File: src/rtl/rv_pipe_pkg.sv
// Shared types and stage indices for the RV pipeline controller.
package rv_pipe_pkg;

    typedef enum logic {
        RUN      = 1'b0,
        MEM_WAIT = 1'b1
    } pipe_state_e;

    localparam int PC_S   = 0;
    localparam int IFID_S = 1;
    localparam int IDEX_S = 2;

    // Wide enough for the largest legal MEM_TIMEOUT (255).
    localparam int WAIT_W = 8;

endpackage

File: src/rtl/rv_sat_counter.sv
// Up-counter that sticks at all-ones; synchronous clear wins over increment.
module rv_sat_counter #(
    parameter int W = 32
) (
    input  logic         clk,
    input  logic         clr,
    input  logic         inc,
    output logic [W-1:0] count
);

    // NOTE: registered state is always written with <= so every flop samples pre-edge values.
    always_ff @(posedge clk) begin
        if (clr) begin
            count <= '0;
        end else if (inc && (count != '1)) begin
            count <= count + W'(1);
        end
    end

endmodule

File: src/rtl/rv_pipe_ctrl.sv
// Per-stage stall/flush controller: memory wait with timeout, EX redirect,
// load-use bubbling and a saturating stall-cycle counter.
module rv_pipe_ctrl
    import rv_pipe_pkg::*;
#(
    parameter int NSTAGE      = 4,
    parameter int XLEN        = 32,
    parameter int MEM_TIMEOUT = 16,
    parameter int CNT_W       = 32
) (
    input  logic              clk,
    input  logic              rst_sync,
    input  logic              jump_en_ex,
    input  logic [XLEN-1:0]   jump_addr_ex,
    input  logic              load_ex,
    input  logic [4:0]        rd_ex,
    input  logic [4:0]        rs1_id,
    input  logic [4:0]        rs2_id,
    input  logic              rs1_used_id,
    input  logic              rs2_used_id,
    input  logic              mem_req,
    input  logic              mem_ack,
    output logic              jump,
    output logic [XLEN-1:0]   jump_addr,
    output logic [NSTAGE-1:0] stall_n,
    output logic [NSTAGE-1:0] flush,
    output logic              mem_timeout,
    output logic [CNT_W-1:0]  stall_cnt
);

    pipe_state_e       state_q, state_d;
    logic [WAIT_W-1:0] wait_cnt_q, wait_cnt_d;
    logic [XLEN-1:0]   jump_addr_q;
    logic              load_use;
    logic              mem_stall;
    logic              timeout_hit;

    // x0 is hardwired zero, so a load targeting it never creates a dependency.
    assign load_use = load_ex && (rd_ex != 5'd0) &&
                      ((rs1_used_id && (rs1_id == rd_ex)) ||
                       (rs2_used_id && (rs2_id == rd_ex)));

    // Dropping mem_req while waiting counts as completion, not as a stall.
    assign mem_stall   = mem_req && !mem_ack;
    assign timeout_hit = (state_q == MEM_WAIT) && mem_stall &&
                         (wait_cnt_q == WAIT_W'(MEM_TIMEOUT - 1));

    // NOTE: every output of this block gets a default first, so no path can infer a latch.
    always_comb begin
        state_d     = RUN;
        wait_cnt_d  = '0;
        stall_n     = '1;
        flush       = '0;
        jump        = 1'b0;
        mem_timeout = 1'b0;
        if (!rst_sync) begin
            if (timeout_hit) begin
                // Abandon the access and clear everything behind the PC, including any EX jump.
                mem_timeout  = 1'b1;
                flush        = '1;
                flush[PC_S]  = 1'b0;
            end else if (mem_stall) begin
                stall_n    = '0;
                state_d    = MEM_WAIT;
                wait_cnt_d = (state_q == RUN) ? WAIT_W'(1) : wait_cnt_q + WAIT_W'(1);
            end else if (jump_en_ex) begin
                jump           = 1'b1;
                flush[IFID_S]  = 1'b1;
                flush[IDEX_S]  = 1'b1;
            end else if (load_use) begin
                stall_n[PC_S]   = 1'b0;
                stall_n[IFID_S] = 1'b0;
                flush[IDEX_S]   = 1'b1;
            end
        end
    end

    assign jump_addr = jump ? jump_addr_ex : jump_addr_q;

    always_ff @(posedge clk) begin
        if (rst_sync) begin
            state_q     <= RUN;
            wait_cnt_q  <= '0;
            jump_addr_q <= '0;
        end else begin
            state_q    <= state_d;
            wait_cnt_q <= wait_cnt_d;
            if (jump) begin
                jump_addr_q <= jump_addr_ex;
            end
        end
    end

    rv_sat_counter #(
        .W (CNT_W)
    ) u_stall_cnt (
        .clk   (clk),
        .clr   (rst_sync),
        .inc   (~&stall_n),
        .count (stall_cnt)
    );

endmodule

File: config.mk
export PLATFORM = asap7
export DESIGN_NAME = rv_pipe_ctrl
export DESIGN_NICKNAME = d
export VERILOG_FILES = /design/src/rtl/rv_pipe_pkg.sv /design/src/rtl/rv_sat_counter.sv /design/src/rtl/rv_pipe_ctrl.sv
export SDC_FILE = /design/constraint.sdc
export NUM_CORES = 1
export LEC_CHECK = 0
export BUFFER_PORTS_ARGS = -buffer_cell BUFx4_ASAP7_75t_R
export CORE_ASPECT_RATIO = 1.75
export CORE_MARGIN = 1
export CORE_UTILIZATION = 44
export CORNER = BC
export CTS_CLUSTER_SIZE = 24
export DETAILED_ROUTE_END_ITERATION = 12
export GPL_TIMING_DRIVEN = 0
export PLACE_DENSITY = 0.71
export SYNTH_ARGS = -nofsm -noshare
export SYNTH_HDL_FRONTEND = slang
export SYNTH_SLANG_ARGS = --single-unit
export TNS_END_PERCENT = 1
File: constraint.sdc
# times in ps, capacitances in fF
create_clock -name clk -period 290 [get_ports clk]
set_clock_uncertainty 5 [all_clocks]
set_input_delay 58 -clock clk [delete_from_list [all_inputs] [get_ports clk]]
set_output_delay 58 -clock clk [all_outputs]
set_load 5 [all_outputs]
==> results.yml, run 1 <==
route:
  dr.first_iter.drc_count: 40
  drc: 0
  vias: 4211
  antenna_left: 0
  wl_um: 1230
  wl_per_cell_um: 1.80
  first_pass_iters: 3
  viasPerCell: 6.15
synthesis:
  synth_cells: 426
  ys_async_sr_fraction_pct: 0
  synth_area_um2: 54.2
  synthesis.nets: 481
  synth-main-ff-cell: "DFFHQNx1"
  yosysSeqAreaShare_pct: 39.3
  syn_area_per_cell_um2: 0.127
  synth_warnings: 1
  synth_cell_types: 36
  synth-seq-cells: 73
clock_tree:
  ctsHoldBuffers: 0
  htree_levels: 3
  tritoncts: "done"
  numCtsBuffers: 9
  cts_root_buffer: "BUFx4"
  cts.sinks: 73
  clk_latency_ps: 48
  ctsLongestPathBuffers: 2
  path_clk_slew_ps: 18
worst_setup_path:
  crit_path_top_delay_cell: "DFFHQNx2"
  setup.worst_path.end_class: "primary output"
  cp_cell_sequence: "OR4x2 -> BUFx3 -> NOR3x1 -> AND4x1 -> OR2x2 -> AO21x1 -> BUFx4"
  slowest_delay_ps: 45
  crit_family: "simple AND/OR/NAND/NOR gates"
  critical_path_arrival_ps: 234
  crit_buf_inv: 2
  startpoint_type: "flop"
  crit_type: "reg2out"
  crit_fanout: 3
  required_ps: 227
global_route:
  grt_pass1_wl_um: 1990
  grt-ovfl-total: 0
  grt_use_total_pct: 8.91
  grt_pass1_vias: 4193
  grt_max_degree: 13
floorplanning:
  dieArea_um2: 173
  initial_core_util_pct: 44.7
  coreArea_um2: 121
  ios: 129
  rows: 54
  die_w_um: 10.4
  die_h_um: 16.7
cells_and_area:
  num-nets-final: 627
  antenna_cells: 0
  area_growth_syn_to_layout_pct: 34.6
  final_common_cell: "BUFx4"
  final_cell_mix: "BUFx4, DFFHQNx1, AO21x1, NOR2x1, AND2x2"
  drive_above_1_share_pct: 47.1
timing:
  finalCritPeriodShare_pct: 102
  worst_pin_slew_ps: 68.0
  hold_violations: 0
  fmax_mhz: 3360
  rsz0062_at_grt: "true"
  min_period_ps: 297
  finalSetupViolCount: 3
  slew_violations: 0
  slew-limit-headroom_pct: 78.8
  setup_tns_ps: -18.4
  post-route-worst-setup-slack_ps: -7.23
placement:
  placement.io_buffers: 126
  routabilityCongestion: 0.528
  dp_hpwl_um: 976
  dpl_worst_slack_ps: -16.4
flow_run:
  maxCapViolations: 0
outcome:
  violations: "setup timing"
  status: "finished with violations"
hold_path:
  holdCritPathClass: "in2reg"
power_and_ir_drop:
  peakVddDrop_v: 0.00294
  powerDensity_mw_per_mm2: 11200
  cellLeakagePower_nw: 49.1
## per-stage QoR
step / utilization [%] / area (um2) / cells / power (mW) / hold WS, ps
after floorplan: - / 54.2 / 426 / 0.495 / 32.2
after global placement: 57.9 / 70.2 / 660 / 0.554 / 33.3
after detailed placement: 57.9 / 70.2 / 660 / 0.554 / 34.0
after CTS: 60.1 / 72.8 / 684 / 0.823 / 28.2
after global routing: 60.1 / 72.9 / 685 / 0.838 / 27.9
final: 60.1 / 72.9 / 685 / 0.818 / 28.3
## flip-flops by register name, summed over array words and instances (netlist names)
name and flops:
wait_cnt_q 8, state_q 1, jump_addr_q 32, u_stall_cnt.count 32
## power breakdown
| group | internal (mW) | switching, mW | total (mW) |
|---|---|---|---|
| combinational | 0.0793 | 0.0695 | 0.149 |
| sequential | 0.389 | 0.00394 | 0.393 |
| clock | 0.139 | 0.138 | 0.277 |
| total | 0.607 | 0.211 | 0.818 |
## repair_timing
item / in CTS / in global routing
pin swaps: 3 / 3
endpoints found under the hold margin: 0 / 0
setup buffers: 8 / 2
resized for setup: 6 / 3
setup endpoints to repair: 35 / 25
## kinds of logic after synthesis
group                     Yosys count  synth area share [%]
AOI/OAI and AO/OA                  99                  19.7
xor gates and xnor gates           13                  3.85
buffers and inverters              68                  7.38
DFF                                73                  39.3
other                               1                0.0808
and+or+nand+nor                   172                  29.7
## worst register-to-register path, stage delays in order, from the launching register on
cell and delay, ps:
DFFHQNx1 50, OR5x1 41, OR3x2 32, OR5x1 33, BUFx6f 19, OA211x2 28, NAND3x1 18, AND3x2 23
## final timing paths
check | startpoint | to | slack, ps | cells past startpoint
hold reg to reg | u_stall_cnt.count[4]$_SDFFE_PP0P_ | u_stall_cnt.count[4]$_SDFFE_PP0P_ | 34 | 1
setup / recovery | wait_cnt_q[0]$_SDFF_PP0_ | flush[2] | -7 | 7
hold / removal | rst_sync | u_stall_cnt.count[4]$_SDFFE_PP0P_ | 28 | 3
setup reg to reg | u_stall_cnt.count[8]$_SDFFE_PP0P_ | u_stall_cnt.count[21]$_SDFFE_PP0P_ | 34 | 7
## final cells by class
type                    instances  area, um2
tie cells                       1     0.0437
fillers                       680       48.3
clock buffers                  13       1.57
well taps                     108       3.15
inverters                      42       1.91
plain buffers                  25       2.07
clock inverters                 3      0.248
repair buffers                136       13.8
multi-input cells             284       28.8
flip-flops and latches         73       21.3
## cell usage after synthesis, types with 2 or more instances
library cell	number	area [um2]
BUFx2	20	1.46
XOR2x2	3	0.481
BUFx3	4	0.350
AND5x1	3	0.350
OR4x2	2	0.233
AND3x2	2	0.204
OA21x2	10	1.02
INVx1	40	1.75
AND4x1	5	0.510
OR3x1	10	0.875
NAND2x1	14	1.22
OR3x2	2	0.204
OR2x2	10	0.875
OR5x1	3	0.350
OR4x1	11	1.12
AOI211x1	9	1.57
OAI21x1	3	0.350
DFFHQNx1	73	21.3
AOI21x1	9	1.05
AND3x1	21	1.84
BUFx6f	2	0.292
XNOR2x2	10	1.60
OA211x2	9	1.05
AND2x2	40	3.50
NOR3x1	2	0.321
AO21x1	55	4.81
NOR2x1	42	3.67
NAND3x1	4	0.642
## routing by layer
metal	wire length, um	track usage [%]	share of wire, %	vias up
M7	0	0	0	-
M6	0	0	0	0
M5	60	3.53	4.9	2
M4	105	3.45	8.5	72
M3	632	19.1	51	237
M2	435	17.2	35	2180
M1	-	-	-	1720
(Power assumes the default switching activity.)
==> run 2, diff against run 1 <==
CORE_UTILIZATION = 53   (was 44)
PLACE_DENSITY = 0.82   (was 0.71)
==> run 2 against run 1 <==
Against the previous run: the run still ends with setup timing unresolved; clock power rose by 13%; non-clock buffer count rose by 2; critical path type unchanged; largest cell class unchanged; count of clock-buffer cells in the layout rose by 1; fmax rose by 0.28%; critical path depth rose by 1; hold slack improved by 0.55 ps.
==> results.yml, run 2 (synthesis results as in run 1) <==
timing:
  slew-limit-headroom_pct: 80.9
  fmax_mhz: 3370
  hold_violations: 0
  timing.hold.ws_ps: 28.8
  finalSetupViolCount: 3
  finalCritPeriodShare_pct: 102
  worst_pin_slew_ps: 61.0
  post-route-worst-setup-slack_ps: -6.39
  slew_violations: 0
  min_period_ps: 296
  rsz0062_at_grt: "true"
clock_tree:
  path_clk_slew_ps: 18
  htree_levels: 3
  cts.sinks: 73
  cts_root_buffer: "BUFx4"
  numCtsBuffers: 9
  clk_latency_ps: 48
  tritoncts: "done"
  ctsLongestPathBuffers: 2
  ctsHoldBuffers: 0
floorplanning:
  dieArea_um2: 148
  ios: 129
  rows: 49
  die_h_um: 15.4
  initial_core_util_pct: 53.8
  coreArea_um2: 101
  die_w_um: 9.64
worst_setup_path:
  startpoint_type: "flop"
  required_ps: 227
  cp_common_cell: "BUFx6f"
  critical_path_arrival_ps: 233
  crit_type: "reg2out"
  crit_fanout: 4
  slowest_delay_ps: 44
  crit_path_top_delay_cell: "DFFHQNx2"
  reg2reg_depth: 7
  setup.worst_path.end_class: "primary output"
  cp_cell_sequence: "OR4x2 -> BUFx3 -> NOR3x1 -> AO211x2 -> OAI21x1 -> INVx2 -> BUFx6f -> BUFx6f"
outcome:
  status: "finished with violations"
  violations: "setup timing"
placement:
  dpl_cell_area_um2: 69.9
  routabilityCongestion: 0.544
  dp.cells: 650
  dp_hpwl_um: 992
  placement.io_buffers: 126
flow_run:
  maxCapViolations: 0
cells_and_area:
  area_growth_syn_to_layout_pct: 35.0
  final_core_util_pct: 72.6
  drive_above_1_share_pct: 47.1
  design_area_um2: 73.1
  reg.largest.list: "jump_addr_q x32, u_stall_cnt.count x32, wait_cnt_q x8"
  num-nets-final: 629
  final_common_cell: "BUFx4"
  antenna_cells: 0
  final_cell_mix: "BUFx4, DFFHQNx1, AO21x1, NOR2x1, AND2x2"
  fin_cells: 675
global_route:
  grt_use_total_pct: 10.9
  grt_pass1_vias: 4376
  grt_max_degree: 12
  grt_pass1_wl_um: 2000
  grt-ovfl-total: 0
route:
  wl_um: 1260
  wl_per_cell_um: 1.87
  first_pass_iters: 3
  drc: 0
  vias: 4251
  dr.first_iter.drc_count: 73
  antenna_left: 0
  viasPerCell: 6.30
hold_path:
  holdCritPathClass: "in2reg"
  holdPathStages: 3
power_and_ir_drop:
  powerDensity_mw_per_mm2: 11700
  peakVddDrop_v: 0.00321
  cellLeakagePower_nw: 49.7
run 2: report_power, final:
part | leakage, nW | switching [mW] | internal (mW) | total, mW
combinational | 35.9 | 0.0706 | 0.0804 | 0.151
sequential | 12.0 | 0.00403 | 0.389 | 0.393
clock | 1.77 | 0.131 | 0.182 | 0.314
run 2: what timing repair did:
| item | CTS | global route |
|---|---|---|
| pin swaps | 4 | 4 |
| gates resized for setup | 8 | 5 |
| setup buffers | 9 | 3 |
| setup endpoints to repair | 34 | 27 |
run 2: worst paths after layout:
kind	from	endpoint	slack [ps]
hold reg to reg	u_stall_cnt.count[22]$_SDFFE_PP0P_	u_stall_cnt.count[22]$_SDFFE_PP0P_	34
setup reg to reg	u_stall_cnt.count[8]$_SDFFE_PP0P_	u_stall_cnt.count[7]$_SDFFE_PP0P_	34
setup / recovery	wait_cnt_q[0]$_SDFF_PP0_	stall_n[1]	-6
hold / removal	rst_sync	u_stall_cnt.count[4]$_SDFFE_PP0P_	29
run 2: area by class of cell:
cell class	count	area, um2
clock buffers	14	2.06
plain buffers	25	2.07
flip-flops and latches	73	21.3
multi-input cells	284	28.8
fillers	535	27.6
repair buffers	138	14.0
inverters	42	1.91
tie cells	1	0.0437
well taps	98	2.86
run 2: worst max-delay path, delay by kind of cell, from the launching register on:
| family | cells | cell delay, ps |
|---|---|---|
| and+or+nand+nor | 2 | 47 |
| buffers and inverters | 4 | 56 |
| AOI/OAI and AO/OA | 2 | 36 |
| DFF | 1 | 44 |
run 2: stage by stage:
stage / setup TNS (ps) / power [mW] / worst slack [ps]
after CTS: -16.4 / 0.858 / -9.05
after global placement: -215 / 0.554 / -15.0
after global routing: -33.5 / 0.874 / -12.7
after detailed placement: -253 / 0.555 / -16.2
final: -14.5 / 0.858 / -6.39
after floorplan: 0 / 0.495 / 11.8
run 2: layer usage:
layer  track usage, %  up-vias  routed length, um
M3               24.3      240                668
M7                  0        -                  0
M6                  0        0                  0
M5               4.30        0                 78
M2               19.7     2212                401
M4               4.22       77                114
M1                  -     1722                  -
==> run 3, diff against run 2 <==
PLACE_DENSITY = default   (was 0.82)
PLACE_DENSITY_LB_ADDON = 0.08   (was default)
==> run 3 against run 2 <==
Against the previous run: combinational power hardly changed; clock power is 4% higher; largest cell class unchanged; the run still ends with setup timing unresolved; first-iteration DRC count is 5.5% higher; routed wire length is 5.2% lower; sequential power hardly changed; power is 1.1% higher; count of clock-buffer cells in the layout stayed put; register-to-register slack hardly changed; highest routed layer unchanged; utilization is 0.087 points lower; setup slack better by 5.9 ps.
==> results.yml, run 3 (synthesis results as in run 1) <==
outcome:
  status: "finished with violations"
  violations: "setup timing"
route:
  viasPerCell: 6.26
  vias: 4226
  antenna_left: 0
  wl_um: 1200
  dr.first_iter.drc_count: 77
  first_pass_iters: 3
  drc: 0
  wl_per_cell_um: 1.77
cells_and_area:
  drive_above_1_share_pct: 47.1
  final_cell_mix: "BUFx4, DFFHQNx1, AO21x1, NOR2x1, AND2x2"
  num-nets-final: 627
  fill_cells: 544
  regArea_um2: 21.3
  final_core_util_pct: 72.5
  reg.largest.list: "jump_addr_q x32, u_stall_cnt.count x32, wait_cnt_q x8"
  final_common_cell: "BUFx4"
  area_growth_syn_to_layout_pct: 34.8
  multi_input_area_um2: 28.8
  antenna_cells: 0
timing:
  post-route-worst-setup-slack_ps: -0.509
  timing.hold.ws_ps: 28.7
  hold_violations: 0
  finalSetupViolCount: 1
  rsz0062_at_grt: "true"
  slew_violations: 0
  finalCritPeriodShare_pct: 100
  min_period_ps: 291
  fmax_mhz: 3440
  worst_pin_slew_ps: 63.7
  slew-limit-headroom_pct: 80.1
worst_setup_path:
  critPathLaunch: "wait_cnt_q[2]$_SDFF_PP0_"
  crit_buf_inv: 2
  r2r-end: "u_stall_cnt.count[7]$_SDFFE_PP0P_"
  crit_family: "simple AND/OR/NAND/NOR gates"
  crit_fanout: 3
  r2r-start: "u_stall_cnt.count[2]$_SDFFE_PP0P_"
  startpoint_type: "flop"
  cp_cell_sequence: "OR4x2 -> BUFx3 -> NOR3x1 -> AND4x1 -> OR2x2 -> AO21x1 -> BUFx6f"
  reg2reg_depth: 7
  slowest_delay_ps: 43
  r2r_slack_ps: 34
  crit_path_top_delay_cell: "DFFHQNx1"
  critical_path_arrival_ps: 228
  crit_type: "reg2out"
  required_ps: 227
  setup.worst_path.end_class: "primary output"
floorplanning:
  dieArea_um2: 148
  rows: 49
  initial_core_util_pct: 53.8
  die_h_um: 15.4
  coreArea_um2: 101
  die_w_um: 9.64
  ios: 129
placement:
  placement.io_buffers: 126
  routabilityCongestion: 0.550
  dp_hpwl_um: 944
  dpl_worst_slack_ps: -16.3
global_route:
  grt_pass1_wl_um: 1930
  grt_max_degree: 13
  grt-ovfl-total: 0
  grt_pass1_vias: 4273
  grt_use_total_pct: 10.3
hold_path:
  hold_path_end: "u_stall_cnt.count[6]$_SDFFE_PP0P_"
  holdCritPathClass: "in2reg"
  min-delay-start: "rst_sync"
  holdPathStages: 3
power_and_ir_drop:
  cellLeakagePower_nw: 49.5
  powerDensity_mw_per_mm2: 11900
  peakVddDrop_v: 0.00537
flow_run:
  maxCapViolations: 0
clock_tree:
  ctsHoldBuffers: 0
  clk_latency_ps: 47
  cts.sinks: 73
  cts_root_buffer: "BUFx4"
  numCtsBuffers: 9
  htree_levels: 3
  tritoncts: "done"
  path_clk_slew_ps: 18
  ctsLongestPathBuffers: 2
-- run 3: changes by cell type in the layout (fill, tap and decap cells not counted) --
cell and delta:
BUFx2 +3, BUFx3 -5, INVx3 +2, BUFx4f -1
BUFx4 +1
-- run 3: how the worst max path moves through the flow --
| stage | to | slack [ps] | cells past startpoint |
|---|---|---|---|
| global placement | flush[2] | -15 | 9 |
| global route | flush[2] | -9 | 7 |
| finish | flush[2] | -0.5 | 7 |
| CTS | stall_n[1] | -7 | 9 |
| detailed placement | flush[2] | -16 | 9 |
| floorplan | flush[2] | 12 | 7 |
-- run 3: metal layers --
metal / track usage, % / part of all wire (%) / routed length [um]
M2: 19.4 / 31 / 375
M3: 22.6 / 53 / 630
M4: 4.25 / 11 / 132
M5: 3.96 / 4.8 / 58
M6: 0 / 0 / 0
M7: 0 / 0 / 0
-- run 3: area by class of cell --
| type | count | share of cell area [%] |
|---|---|---|
| Buffer | 25 | 2.78 |
| Multi-Input combinational cell | 284 | 39.5 |
| Inverter | 42 | 2.62 |
| Clock inverter | 2 | 0.200 |
| Tie cell | 1 | 0.0599 |
| Tap cell | 98 | 3.91 |
| Clock buffer | 14 | 2.82 |
| Sequential cell | 73 | 29.2 |
| Timing Repair Buffer | 136 | 19.0 |
-- run 3: what timing repair did --
item,CTS,global route
hold endpoints to repair,0,0
resized for setup,8,1
pin swaps,4,4
setup endpoints to repair,34,26
setup buffers,8,2
-- run 3: power breakdown --
| part | internal [mW] | leakage (nW) | switching [mW] |
|---|---|---|---|
| logic | 0.0792 | 35.6 | 0.0697 |
| clock network | 0.186 | 1.87 | 0.140 |
| registers | 0.389 | 12.0 | 0.00401 |
-- run 3: metrics by stage --
| stage | cells | area [um2] | TNS, ps | total power [mW] |
|---|---|---|---|---|
| 2_1_floorplan | 426 | 54.2 | 0 | 0.495 |
| 3_3_place_gp | 650 | 69.9 | -211 | 0.553 |
| 3_5_place_dp | 650 | 69.9 | -252 | 0.554 |
| 4_1_cts | 674 | 73.0 | -12.0 | 0.870 |
| 6_report | 675 | 73.0 | -0.509 | 0.867 |
| 5_1_grt | 675 | 73.0 | -70.3 | 0.885 |
-- run 3: worst reg2reg max path, delay by kind of cell, from the launching register on --
family | cells | stage delay, ps
buf+inv | 1 | 18
flops | 1 | 43
simple gates | 5 | 152
compound gates | 1 | 30
